`src/rtl/memory_stage.sv`:
```
// memory_stage: pipeline stage between execute and write-back of the 16-bit core.
// Registers the EX result and control, runs one data-memory access per instruction
// over a req/ack port (load, store, push, pop), owns the stack pointer and hands
// exactly one result per instruction to WB.
//
// Optional build macro: STACK_GUARD_EN
//   When defined, adds output stack_err and blocks pushes at SP==0 and pops at
//   SP==SP_RESET. The blocked instruction skips memory and retires with
//   out_reg_write=0.
//   When undefined, SP wraps modulo 2^ADDR_W.
//
// Ports
//   clk, rst                    clock, synchronous active-low reset
//   in_valid / in_ready         instruction handshake from EX
//   alu_out, store_data         EX result / address and write data
//   mem_read, mem_write,
//   push, pop                   memory operation flags
//                               (priority push > pop > mem_write > mem_read)
//   reg_write, rdst             register write-back control
//   dm_req, dm_we, dm_addr,
//   dm_wdata                    data-memory request, held until dm_ack
//   dm_rdata, dm_ack            data-memory response
//   out_valid, out_data,
//   out_rdst, out_reg_write     one-cycle result to WB
//   stack_err                   guard violation pulse (STACK_GUARD_EN only)
//   sp                          current stack pointer
module memory_stage #(
  parameter int unsigned       DATA_W   = 16,
  parameter int unsigned       ADDR_W   = 16,
  parameter logic [ADDR_W-1:0] SP_RESET = ADDR_W'(16'hFFFF)
) (
  input  logic              clk,
  input  logic              rst,
  input  logic              in_valid,
  output logic              in_ready,
  input  logic [DATA_W-1:0] alu_out,
  input  logic [DATA_W-1:0] store_data,
  input  logic              mem_read,
  input  logic              mem_write,
  input  logic              push,
  input  logic              pop,
  input  logic              reg_write,
  input  logic [2:0]        rdst,
  output logic              dm_req,
  output logic              dm_we,
  output logic [ADDR_W-1:0] dm_addr,
  output logic [DATA_W-1:0] dm_wdata,
  input  logic [DATA_W-1:0] dm_rdata,
  input  logic              dm_ack,
  output logic              out_valid,
  output logic [DATA_W-1:0] out_data,
  output logic [2:0]        out_rdst,
  output logic              out_reg_write,
`ifdef STACK_GUARD_EN
  output logic              stack_err,
`endif
  output logic [ADDR_W-1:0] sp
);

  typedef enum logic [1:0] {S_IDLE, S_ACCESS, S_RESP} state_t;
  typedef enum logic [2:0] {OP_NONE, OP_PUSH, OP_POP, OP_WR, OP_RD} op_t;

  state_t            r_state, w_state_nxt;
  op_t               r_op, w_op_nxt, w_op_dec;
  logic [ADDR_W-1:0] r_sp, w_sp_nxt;
  logic              r_in_ready, w_in_ready_nxt;
  logic              r_dm_req, w_dm_req_nxt;
  logic              r_dm_we, w_dm_we_nxt;
  logic [ADDR_W-1:0] r_dm_addr, w_dm_addr_nxt;
  logic [DATA_W-1:0] r_dm_wdata, w_dm_wdata_nxt;
  logic              r_out_valid, w_out_valid_nxt;
  logic [DATA_W-1:0] r_out_data, w_out_data_nxt;
  logic [2:0]        r_out_rdst, w_out_rdst_nxt;
  logic              r_out_reg_write, w_out_reg_write_nxt;
  logic              r_reg_write, w_reg_write_nxt;
  logic [DATA_W-1:0] r_alu, w_alu_nxt;
  logic              w_accept;
  logic              w_guard;
`ifdef STACK_GUARD_EN
  logic              r_stack_err, w_stack_err_nxt;
`endif

  // r_in_ready mirrors "state is IDLE", so it doubles as the accept qualifier
  assign w_accept = in_valid & r_in_ready;

  // Operation decode with fixed priority; lower-priority flags are dropped
  always_comb begin
    w_op_dec = OP_NONE;
    if (push)           w_op_dec = OP_PUSH;
    else if (pop)       w_op_dec = OP_POP;
    else if (mem_write) w_op_dec = OP_WR;
    else if (mem_read)  w_op_dec = OP_RD;
  end

  // Stack guard: an overflowing push or underflowing pop never reaches memory
  always_comb begin
    w_guard = 1'b0;
`ifdef STACK_GUARD_EN
    w_guard = ((w_op_dec == OP_PUSH) && (r_sp == '0)) ||
              ((w_op_dec == OP_POP)  && (r_sp == SP_RESET));
`endif
  end

  // Next-state and next-output logic
  always_comb begin
    w_state_nxt         = r_state;
    w_op_nxt            = r_op;
    w_sp_nxt            = r_sp;
    w_dm_req_nxt        = r_dm_req;
    w_dm_we_nxt         = r_dm_we;
    w_dm_addr_nxt       = r_dm_addr;
    w_dm_wdata_nxt      = r_dm_wdata;
    w_out_valid_nxt     = 1'b0;
    w_out_data_nxt      = r_out_data;
    w_out_rdst_nxt      = r_out_rdst;
    w_out_reg_write_nxt = 1'b0;
    w_reg_write_nxt     = r_reg_write;
    w_alu_nxt           = r_alu;
`ifdef STACK_GUARD_EN
    w_stack_err_nxt     = 1'b0;
`endif

    unique case (r_state)
      S_IDLE: begin
        if (w_accept) begin
          w_op_nxt        = w_op_dec;
          w_alu_nxt       = alu_out;
          w_reg_write_nxt = reg_write;
          w_out_rdst_nxt  = rdst;
          if ((w_op_dec == OP_NONE) || w_guard) begin
            // No memory work: retire straight from RESP next cycle
            w_state_nxt         = S_RESP;
            w_out_valid_nxt     = 1'b1;
            w_out_data_nxt      = alu_out;
            w_out_reg_write_nxt = reg_write & ~w_guard;
`ifdef STACK_GUARD_EN
            w_stack_err_nxt     = w_guard;
`endif
          end else begin
            w_state_nxt    = S_ACCESS;
            w_dm_req_nxt   = 1'b1;
            w_dm_we_nxt    = (w_op_dec == OP_PUSH) || (w_op_dec == OP_WR);
            w_dm_wdata_nxt = store_data;
            unique case (w_op_dec)
              OP_PUSH: w_dm_addr_nxt = r_sp;
              OP_POP:  w_dm_addr_nxt = r_sp + ADDR_W'(1);
              default: w_dm_addr_nxt = ADDR_W'(alu_out);
            endcase
          end
        end
      end
      S_ACCESS: begin
        // Request fields stay frozen until the ack
        if (dm_ack) begin
          w_state_nxt         = S_RESP;
          w_dm_req_nxt        = 1'b0;
          w_out_valid_nxt     = 1'b1;
          w_out_reg_write_nxt = r_reg_write;
          if ((r_op == OP_RD) || (r_op == OP_POP)) w_out_data_nxt = dm_rdata;
          else                                    w_out_data_nxt = r_alu;
          if (r_op == OP_PUSH)     w_sp_nxt = r_sp - ADDR_W'(1);
          else if (r_op == OP_POP) w_sp_nxt = r_sp + ADDR_W'(1);
        end
      end
      S_RESP:  w_state_nxt = S_IDLE;
      default: w_state_nxt = S_IDLE;
    endcase

    w_in_ready_nxt = (w_state_nxt == S_IDLE);
  end

  // State and output registers; reset abandons any in-flight access
  always_ff @(posedge clk) begin
    if (!rst) begin
      r_state         <= S_IDLE;
      r_op            <= OP_NONE;
      r_sp            <= SP_RESET;
      r_in_ready      <= 1'b1;
      r_dm_req        <= 1'b0;
      r_dm_we         <= 1'b0;
      r_dm_addr       <= '0;
      r_dm_wdata      <= '0;
      r_out_valid     <= 1'b0;
      r_out_data      <= '0;
      r_out_rdst      <= '0;
      r_out_reg_write <= 1'b0;
      r_reg_write     <= 1'b0;
      r_alu           <= '0;
`ifdef STACK_GUARD_EN
      r_stack_err     <= 1'b0;
`endif
    end else begin
      r_state         <= w_state_nxt;
      r_op            <= w_op_nxt;
      r_sp            <= w_sp_nxt;
      r_in_ready      <= w_in_ready_nxt;
      r_dm_req        <= w_dm_req_nxt;
      r_dm_we         <= w_dm_we_nxt;
      r_dm_addr       <= w_dm_addr_nxt;
      r_dm_wdata      <= w_dm_wdata_nxt;
      r_out_valid     <= w_out_valid_nxt;
      r_out_data      <= w_out_data_nxt;
      r_out_rdst      <= w_out_rdst_nxt;
      r_out_reg_write <= w_out_reg_write_nxt;
      r_reg_write     <= w_reg_write_nxt;
      r_alu           <= w_alu_nxt;
`ifdef STACK_GUARD_EN
      r_stack_err     <= w_stack_err_nxt;
`endif
    end
  end

  assign in_ready      = r_in_ready;
  assign dm_req        = r_dm_req;
  assign dm_we         = r_dm_we;
  assign dm_addr       = r_dm_addr;
  assign dm_wdata      = r_dm_wdata;
  assign out_valid     = r_out_valid;
  assign out_data      = r_out_data;
  assign out_rdst      = r_out_rdst;
  assign out_reg_write = r_out_reg_write;
  assign sp            = r_sp;
`ifdef STACK_GUARD_EN
  assign stack_err     = r_stack_err;
`endif

endmodule

```
`config.mk`:
```
export PLATFORM = asap7
export DESIGN_NAME = memory_stage
export DESIGN_NICKNAME = d
export VERILOG_FILES = /design/src/rtl/memory_stage.sv
export SDC_FILE = /design/constraint.sdc
export NUM_CORES = 1
export LEC_CHECK = 0
export BUFFER_PORTS_ARGS = -buffer_cell BUFx4_ASAP7_75t_R
export CORE_ASPECT_RATIO = 1.5
export CORE_MARGIN = 1.2
export CORE_UTILIZATION = 40
export CORNER = WC
export CTS_CLUSTER_DIAMETER = 10
export DETAILED_ROUTE_END_ITERATION = 12
export SLEW_MARGIN = 20
export SYNTH_ARGS = -nofsm -noshare
export SYNTH_HDL_FRONTEND = slang
export SYNTH_SLANG_ARGS = --single-unit
export TNS_END_PERCENT = 30
```
`constraint.sdc`:
```
# times in ps, capacitances in fF
create_clock -name clk -period 1020 [get_ports clk]
set_input_delay 102 -clock clk [delete_from_list [all_inputs] [get_ports clk]]
set_output_delay 102 -clock clk [all_outputs]
set_load 5 [all_outputs]
```
==> impl_metrics.tcl, run 1 <==
set metrics [dict create \
    outcome "finished, final reports clean" \
    num_antenna_cells 0 \
    overflow 0 \
    maxSlewHeadroom 0.240 \
    final_cell_mix "BUFx4_ASAP7_75t_R, INVx1_ASAP7_75t_R, DFFHQNx1_ASAP7_75t_R, AO21x1_ASAP7_75t_R, OA211x2_ASAP7_75t_R" \
    timing.critical_path.arrival_ps 671 \
    sequential_share_of_the_synthesized_area 0.340 \
    worst-endpoint-required_ps 1098 \
    maxSlewViolCount 0 \
    drv.max_cap_violation_count 0 \
    place.port_buffers 131 \
    cts_tree "done" \
    design.core.area_um2 196 \
    top_level_ports 132 \
    syn_inst 697 \
    clock_power_share 0.262 \
    numClockSinks 94 \
    clk_root_buffer_cell "BUFx4_ASAP7_75t_R" \
    netSwitchingPower_mw 0.0741 \
    grt_first_pass_wirelength_mm 3.05 \
    die_area_um2 277 \
    synth_area_per_cell_um2 0.116 \
    critPathKind "register to register" \
    worstPathBufferInverterCount 3 \
    number_of_global_route_vias_before_repair 5954 \
    routed_wire_length_per_instance_um 2.30 \
    vias_per_cell 7.20 \
    ant_nets 0 \
    crit_path_max_fanout 29 \
    grt.total_usage 0.0875 \
    ys_async_rst_share 0 \
    ys_ff_latch 94 \
    worst_path_largest_cell_delay_ps 119 \
    yosys_warnings 1 \
    core.rowCount 63 \
    detailedPlacementHpwl_mm 1.50 \
    via_count 6244 \
    critical_path.startpoint "r_state[1]" \
    comb_power_share 0.319 \
    residual_drc 0 \
    max_slew.worst_pin.slew_ps 243 \
    grt_max_degree 46 \
    layout_commonest_cell "BUFx4_ASAP7_75t_R" \
    cts.clk_slew.worst_paths_ps 47 \
    grt_setup_unrepaired "false" \
    yosys_most_used_dff "DFFHQNx1_ASAP7_75t_R" \
    cts_hold_buffers 0 \
    finalWeightedCongestion 0.575 \
    critical_path.reg2reg.startpoint "r_state[1]" \
    vdd_drop_max_v 0.000867 \
    pwr_density_cell_mw_per_mm2 2590 \
    final_nets 796 \
    min_period_over_period 0.581 \
    cpMostUsedCell "BUFx2_ASAP7_75t_R" \
    finalClockSkew_ps 6.60 \
    fmaxAchievable_ghz 1.69 \
    timing.hold.ws_ps 56.6 \
    worstSkewPairLatency_ps 98 \
    pnr_worst_setup_slack_ps 427 \
    area_growth_syn_to_layout_pct 14.5 \
    yosysUniqueCellTypes 37 \
    timing_hold_violations_final 0 \
    worst_case_register_to_register_setup_slack_ps 427 \
    p_leak_nw 1200 \
    internal_power_mw 0.164 \
    post_synthesis_instance_area_um2 80.6 \
    start_util 0.412 \
    setup_violators_final 0 \
    clock_tree.htree_level_count 3 \
    detail_route.first_pass.iterations 4 \
    max-clock-path-buffers 2 \
    fin_util 0.472 \
    critical_path.top_delay_family "buffers and inverters" \
    postRouteWirelength_mm 2.00 \
    hold_path.startpoint "store_data[6]" \
    drive_above_1_share 0.391 \
    cp_cell_sequence "BUFx2 -> AND4x1 -> BUFx2 -> NAND2x1 -> BUFx2 -> AND2x2 -> OA21x2" \
    cts_repair_resize_count 0 \
    power.share.switching 0.310 \
    numCtsBuffers 9 \
    critical-path-slowest-cell "NAND2x1_ASAP7_75t_R" \
    die_span_in_x_um 14.0 \
    min-delay-path-class "input port to register" \
    synth_nets 757 \
    cts_post_setup_buffers_inserted 0 \
    detail_route.iter0.violations 205 \
    endpoint_class_of_the_critical_path "register" \
    die-height_um 19.8 \
    finalSetupTns_ps 0 \
    worst_setup_timing_slack_at_the_placement_stage_ps 367 \
    pwr-share-seq 0.419 \
    fin_crit_ps 593 \
    timing.critical_path.from_type "register" \
]
## power by group through the flow
stage	logic, mW	clock network (mW)	registers (mW)
after floorplan	0.0635	0	0.103
after global placement	0.0754	0	0.104
after detailed placement	0.0759	0	0.104
after CTS	0.0762	0.0631	0.100
after global routing	0.0794	0.0658	0.101
final	0.0761	0.0626	0.100
## per-layer routing
layer / wire, µm / GRT usage
M2: 706 / 0.173
M5: 113 / 0.0358
M6: 0 / 0
M4: 127 / 0.0198
M3: 1050 / 0.194
M7: 0 / 0
## flip-flops by register name (all words and copies together), names as in the netlist
register	count
out_rdst	3
r_state	2
r_op	3
sp	16
r_reg_write	1
dm_req	1
out_valid	1
dm_we	1
r_alu	16
dm_addr	16
dm_wdata	16
out_data	16
out_reg_write	1
in_ready	1
## cell usage after synthesis (10+ instances only)
library cell | instances | area [µm²]
AND2x2_ASAP7_75t_R | 17 | 1.49
AND3x1_ASAP7_75t_R | 22 | 1.92
AND4x1_ASAP7_75t_R | 10 | 1.02
AO21x1_ASAP7_75t_R | 68 | 5.95
AO32x1_ASAP7_75t_R | 19 | 2.22
BUFx2_ASAP7_75t_R | 104 | 7.58
DFFHQNx1_ASAP7_75t_R | 94 | 27.4
INVx1_ASAP7_75t_R | 120 | 5.25
NAND2x1_ASAP7_75t_R | 28 | 2.45
NOR2x1_ASAP7_75t_R | 10 | 0.875
OA211x2_ASAP7_75t_R | 64 | 7.46
OA21x2_ASAP7_75t_R | 28 | 2.86
OAI21x1_ASAP7_75t_R | 11 | 1.28
OR3x1_ASAP7_75t_R | 17 | 1.49
OR4x1_ASAP7_75t_R | 11 | 1.12
## cell type report
class | count | area, µm²
Fill cell | 1085 | 103
Multi-Input combinational cell | 370 | 39.3
Sequential cell | 94 | 27.4
Timing Repair Buffer | 140 | 14.1
Inverter | 121 | 5.31
Tap cell | 126 | 3.67
Clock buffer | 12 | 1.91
Clock inverter | 4 | 0.569
## cells by family after synthesis
group / Yosys count / synth area share
flops: 94 / 0.340
compound gates: 220 / 0.302
buf+inv: 233 / 0.172
xor+xnor: 12 / 0.0244
simple gates: 138 / 0.162
## path summary, 6_finish.rpt
check | end | cells past startpoint
setup / recovery | dm_addr[2] | 7
hold / removal | dm_wdata[6] | 2
setup reg to reg | dm_addr[2] | 7
hold reg to reg | dm_addr[8] | 1
## worst register-to-register path, stage delays in order (launching register included)
cell	delay (ps)
DFFHQNx1_ASAP7_75t_R	80
BUFx2_ASAP7_75t_R	71
AND4x1_ASAP7_75t_R	44
BUFx2_ASAP7_75t_R	73
NAND2x1_ASAP7_75t_R	125
BUFx2_ASAP7_75t_R	100
AND2x2_ASAP7_75t_R	50
OA21x2_ASAP7_75t_R	30
## through the flow
step	power, mW	area (µm²)	cells
after floorplan	0.166	80.6	697
after global placement	0.179	89.6	849
after detailed placement	0.180	89.6	849
after CTS	0.239	92.1	865
after global routing	0.246	92.3	867
final	0.239	92.3	867
Note: power is estimated with default switching activity, not from simulation.
==> run 2: changes to the inputs <==
==> constraint.sdc (replaced) <==
# times in ps, capacitances in fF
create_clock -name clk -period 590 [get_ports clk]
set_input_delay 59 -clock clk [delete_from_list [all_inputs] [get_ports clk]]
set_output_delay 59 -clock clk [all_outputs]
set_load 5 [all_outputs]
==> run 2 against run 1 <==
Routed wire length grew 0.95%. Worst setup slack got worse by 340 ps. Clock-buffer cell count did not move. First-iteration DRC count decreased by 36%. Cell area shrank 0.95%. Die area stayed put. Sequential power grew 73%. Via count increased by 1.7%. Register-to-register slack got worse by 340 ps. Clock skew up 0.092 ps. Combinational power rose by 72%. Utilization is 0.45 points lower. Largest power group unchanged.
==> impl_metrics.tcl, run 2 (synthesis results as in run 1) <==
set metrics [dict create \
    setup_violators_final 0 \
    grt_setup_unrepaired "false" \
    vias_per_cell 7.33 \
    number_of_global_route_vias_before_repair 6156 \
    fin_crit_ps 506 \
    final_cell_mix "BUFx4_ASAP7_75t_R, INVx1_ASAP7_75t_R, DFFHQNx1_ASAP7_75t_R, AO21x1_ASAP7_75t_R, OA211x2_ASAP7_75t_R" \
    detailedPlacementHpwl_mm 1.50 \
    outcome "finished, final reports clean" \
    place.port_buffers 131 \
    rr_worst_depth 6 \
    hold_path.startpoint "store_data[11]" \
    pwr_density_cell_mw_per_mm2 4240 \
    routed_wire_length_per_instance_um 2.32 \
    timing_hold_violations_final 0 \
    ant_nets 0 \
    min-delay-path-class "input port to register" \
    overflow 0 \
    final_nets 796 \
    p_leak_nw 1180 \
    timing.hold.ws_ps 15.3 \
    area_growth_syn_to_layout_pct 13.4 \
    finalWeightedCongestion 0.548 \
    residual_drc 0 \
    drive_above_1_share 0.391 \
    grt.total_usage 0.0887 \
    maxSlewHeadroom 0.235 \
    layout_commonest_cell "BUFx4_ASAP7_75t_R" \
    worst_case_register_to_register_setup_slack_ps 84 \
    m3RoutedLength_mm 1.03 \
    worst-endpoint-required_ps 666 \
    num_antenna_cells 0 \
    max_slew.worst_pin.slew_ps 245 \
    design.core.area_um2 196 \
    clk_root_buffer_cell "BUFx4_ASAP7_75t_R" \
    endpoint_class_of_the_critical_path "register" \
    top_level_ports 132 \
    fin_util 0.467 \
    maxSlewViolCount 0 \
    die_span_in_x_um 14.0 \
    grt_first_pass_wirelength_mm 3.11 \
    hold-path-endpoint "dm_wdata[11]" \
    vdd_drop_max_v 0.00118 \
    grt_max_degree 45 \
    numClockSinks 94 \
    postRouteWirelength_mm 2.01 \
    numCtsBuffers 9 \
    clock_tree.htree_level_count 3 \
    cts_repair_resize_count 0 \
    finalClockSkew_ps 6.69 \
    cts_post_setup_buffers_inserted 0 \
    drv.max_cap_violation_count 0 \
    worst_path_largest_cell_delay_ps 126 \
    worstSkewPairLatency_ps 97 \
    cts_hold_buffers 0 \
    die_area_um2 277 \
    min_period_over_period 0.858 \
    timing.critical_path.arrival_ps 582 \
    critical_path.reg2reg.startpoint "r_op[1]" \
    critical-path-slowest-cell "DFFHQNx1_ASAP7_75t_R" \
    start_util 0.412 \
    fmaxAchievable_ghz 1.98 \
    cts.clk_slew.worst_paths_ps 45 \
    m4RoutedLength_um 145 \
    number_of_cells_traversed_by_the_worst_hold_path 2 \
    wl_m2_um 702 \
    via_count 6352 \
    max-clock-path-buffers 2 \
    core.rowCount 63 \
    finalSetupTns_ps 0 \
    timing.critical_path.from_type "register" \
    detail_route.first_pass.iterations 4 \
    crit_path_max_fanout 11 \
    reg2reg_to "sp[4]" \
    critPathKind "register to register" \
    die-height_um 19.8 \
    cts_tree "done" \
    detail_route.iter0.violations 132 \
    cp_cell_sequence "XOR2x2 -> AND5x1 -> BUFx2 -> OAI21x1 -> AND3x1 -> AOI21x1" \
]
-- run 2: cell count changes in the layout (fill, tap and decap cells not counted), sizes merged --
cell,before,now
INV,124,125
CKINVDC,1,0
-- run 2: layout make-up --
| type | count | area (µm²) |
|---|---|---|
| Clock buffer | 12 | 1.22 |
| Clock inverter | 4 | 0.365 |
| Fill cell | 1076 | 104 |
| Inverter | 121 | 5.31 |
| Multi-Input combinational cell | 370 | 39.3 |
| Sequential cell | 94 | 27.4 |
| Tap cell | 126 | 3.67 |
| Timing Repair Buffer | 140 | 14.1 |
-- run 2: report_power, final --
group	internal (mW)	switching (mW)	total, mW
logic	0.0634	0.0665	0.131
registers	0.166	0.00710	0.173
clock network	0.0307	0.0527	0.0834
-- run 2: worst max-delay path by stage --
stage / cells past startpoint / slack [ps] / start / to
floorplan: 7 / 159 / in_ready / dm_addr[10]
global placement: 6 / 100 / r_op[1] / sp[4]
detailed placement: 6 / 95 / r_op[1] / sp[4]
CTS: 6 / 89 / r_op[1] / sp[4]
global route: 6 / 70 / r_op[1] / sp[4]
finish: 6 / 84 / r_op[1] / sp[4]
-- run 2: critical path, delay by kind of cell (launching register included) --
family,cells,cell delay [ps]
AND/OR/NAND/NOR,2,154
AO/OA/AOI/OAI,2,45
XOR/XNOR,1,68
flip-flops,1,126
buffers and inverters,1,89
-- run 2: per-stage QoR --
step                instance area (µm²)  cells  power, mW  setup slack, ps
floorplan                          80.6    697      0.287              159
global placement                   89.8    851      0.309             99.6
detailed placement                 89.8    851      0.310             94.8
CTS                                91.4    867      0.389             89.1
global route                       91.4    867      0.400             70.0
finish                             91.4    867      0.388             84.0
-- run 2: layer usage --
metal  up-vias  global-route usage
M6           0                   0
M1        2417                   -
M7           -                   0
M2        3373               0.176
M3         443               0.195
M5           2              0.0392
M4         117              0.0191
==> run 3: changes to the inputs <==
--- a/config.mk
+++ b/config.mk
@@ -10,6 +10,7 @@
 export CORE_MARGIN = 1.2
 export CORE_UTILIZATION = 40
 export CORNER = WC
+export CTS_BUF_LIST = BUFx4_ASAP7_75t_R BUFx8_ASAP7_75t_R
 export CTS_CLUSTER_DIAMETER = 10
 export DETAILED_ROUTE_END_ITERATION = 12
 export SLEW_MARGIN = 20
==> run 3 against run 2 <==
Routed wire length grew 0.30%. Critical path depth is the same. Maximum frequency shrank 0.35%. Power grew 1.3%. Via count shrank 1.2%. Final cell count is the same. Sequential power is essentially flat. Clock power grew 5.9%. Worst setup slack lost 1.8 ps. Clock-buffer cell count is the same. Cell area grew 0.16%.
==> impl_metrics.tcl, run 3 (synthesis results as in run 1) <==
set metrics [dict create \
    area_growth_syn_to_layout_pct 13.6 \
    multiInputGateArea_um2 39.3 \
    layout_commonest_cell "BUFx4_ASAP7_75t_R" \
    grt_setup_unrepaired "false" \
    finalClockSkew_ps 6.17 \
    timing.critical_path.arrival_ps 583 \
    worst_case_register_to_register_setup_slack_ps 82 \
    vdd_drop_max_v 0.00127 \
    max_slew.worst_pin.slew_ps 240 \
    placed_cells_incl_taps 851 \
    place.port_buffers 131 \
    die_area_um2 277 \
    ant_nets 0 \
    number_of_cells_traversed_by_the_worst_hold_path 2 \
    design.core.area_um2 196 \
    min_period_over_period 0.861 \
    number_of_global_route_vias_before_repair 6155 \
    clk_root_buffer_cell "BUFx4_ASAP7_75t_R" \
    cts_post_setup_buffers_inserted 0 \
    cts_hold_buffers 0 \
    grt_max_degree 45 \
    start_util 0.412 \
    p_leak_nw 1190 \
    max-clock-path-buffers 2 \
    drive_above_1_share 0.391 \
    core.rowCount 63 \
    detail_route.iter0.violations 137 \
    pwr_density_cell_mw_per_mm2 4290 \
    m4RoutedLength_um 141 \
    fmaxAchievable_ghz 1.97 \
    endpoint_class_of_the_critical_path "register" \
    maxSlewViolCount 0 \
    overflow 0 \
    setup_violators_final 0 \
    cts_tree "done" \
    die_span_in_x_um 14.0 \
    layout.area.seq_um2 27.4 \
    postRouteWirelength_mm 2.02 \
    min-delay-path-class "input port to register" \
    routed_wire_length_per_instance_um 2.33 \
    stdcell_count 867 \
    residual_drc 0 \
    pnr_worst_setup_slack_ps 82.2 \
    m3RoutedLength_mm 1.04 \
    drv.max_cap_violation_count 0 \
    crit_path_max_fanout 11 \
    detailedPlacementHpwl_mm 1.50 \
    outcome "finished, final reports clean" \
    worstSkewPairLatency_ps 97 \
    cts.clk_slew.worst_paths_ps 45 \
    worst-endpoint-required_ps 665 \
    p_total_mw 0.392 \
    detail_route.first_pass.iterations 4 \
    numClockSinks 94 \
    fin_crit_ps 508 \
    finalSetupTns_ps 0 \
    rr_worst_depth 6 \
    worst_setup_timing_slack_at_the_placement_stage_ps 94.8 \
    maxSlewHeadroom 0.250 \
    fillerInstances 1074 \
    grt.total_usage 0.0887 \
    finalWeightedCongestion 0.548 \
    die-height_um 19.8 \
    cts_repair_resize_count 0 \
    clock_tree.htree_level_count 3 \
    final_nets 796 \
    timing.critical_path.from_type "register" \
    final_cell_mix "BUFx4_ASAP7_75t_R, INVx1_ASAP7_75t_R, DFFHQNx1_ASAP7_75t_R, AO21x1_ASAP7_75t_R, OA211x2_ASAP7_75t_R" \
    num_antenna_cells 0 \
    vias_per_cell 7.24 \
    wl_m2_um 705 \
    timing_hold_violations_final 0 \
    numCtsBuffers 9 \
    via_count 6275 \
    top_level_ports 132 \
    critPathKind "register to register" \
    grt_first_pass_wirelength_mm 3.11 \
]
[run 3: cell types whose count changed in the layout (fill, tap and decap cells not counted)]
cell	delta
BUFx2_ASAP7_75t_R	-1
BUFx4_ASAP7_75t_R	+1
BUFx4f_ASAP7_75t_R	-2
BUFx8_ASAP7_75t_R	+2
[run 3: where the power goes]
part / total [mW] / internal [mW] / switching (mW)
clock: 0.0883 / 0.0359 / 0.0524
sequential: 0.173 / 0.166 / 0.00712
combinational: 0.131 / 0.0634 / 0.0665
[run 3: final timing paths]
path / start / endpoint
max reg2reg: r_op[1] / sp[4]
min reg2reg: dm_addr[6] / dm_addr[6]
max: r_op[1] / sp[4]
min: store_data[11] / dm_wdata[11]
[run 3: layout make-up]
cell class,instances,share of cell area
clock buffer,12,0.0150
clock inverter,4,0.00398
inverter,121,0.0580
multi-input combinational,370,0.430
sequential,94,0.299
tap,126,0.0401
timing repair buffer,140,0.154
[run 3: critical path, cell delays in order, from the launching register on]
cell and delay, ps:
DFFHQNx1_ASAP7_75t_R 126, XOR2x2_ASAP7_75t_R 68, AND5x1_ASAP7_75t_R 118, BUFx2_ASAP7_75t_R 89, OAI21x1_ASAP7_75t_R 27, AND3x1_ASAP7_75t_R 37
AOI21x1_ASAP7_75t_R 18
[run 3: metrics by stage]
step	cell area [µm²]	hold slack, ps	utilization
after floorplan	80.6	82.8	-
after global placement	89.8	90.2	0.459
after detailed placement	89.8	91.4	0.459
after CTS	91.6	13.4	0.468
after global routing	91.6	5.59	0.468
final	91.6	15.4	0.468
[run 3: layer usage]
| layer | vias to the layer above | global-route usage | share of wire |
|---|---|---|---|
| M1 | 2417 | - | - |
| M2 | 3335 | 0.175 | 0.35 |
| M3 | 408 | 0.196 | 0.52 |
| M4 | 113 | 0.0191 | 0.070 |
| M5 | 2 | 0.0388 | 0.064 |
| M6 | 0 | 0 | 0 |
| M7 | - | 0 | 0 |
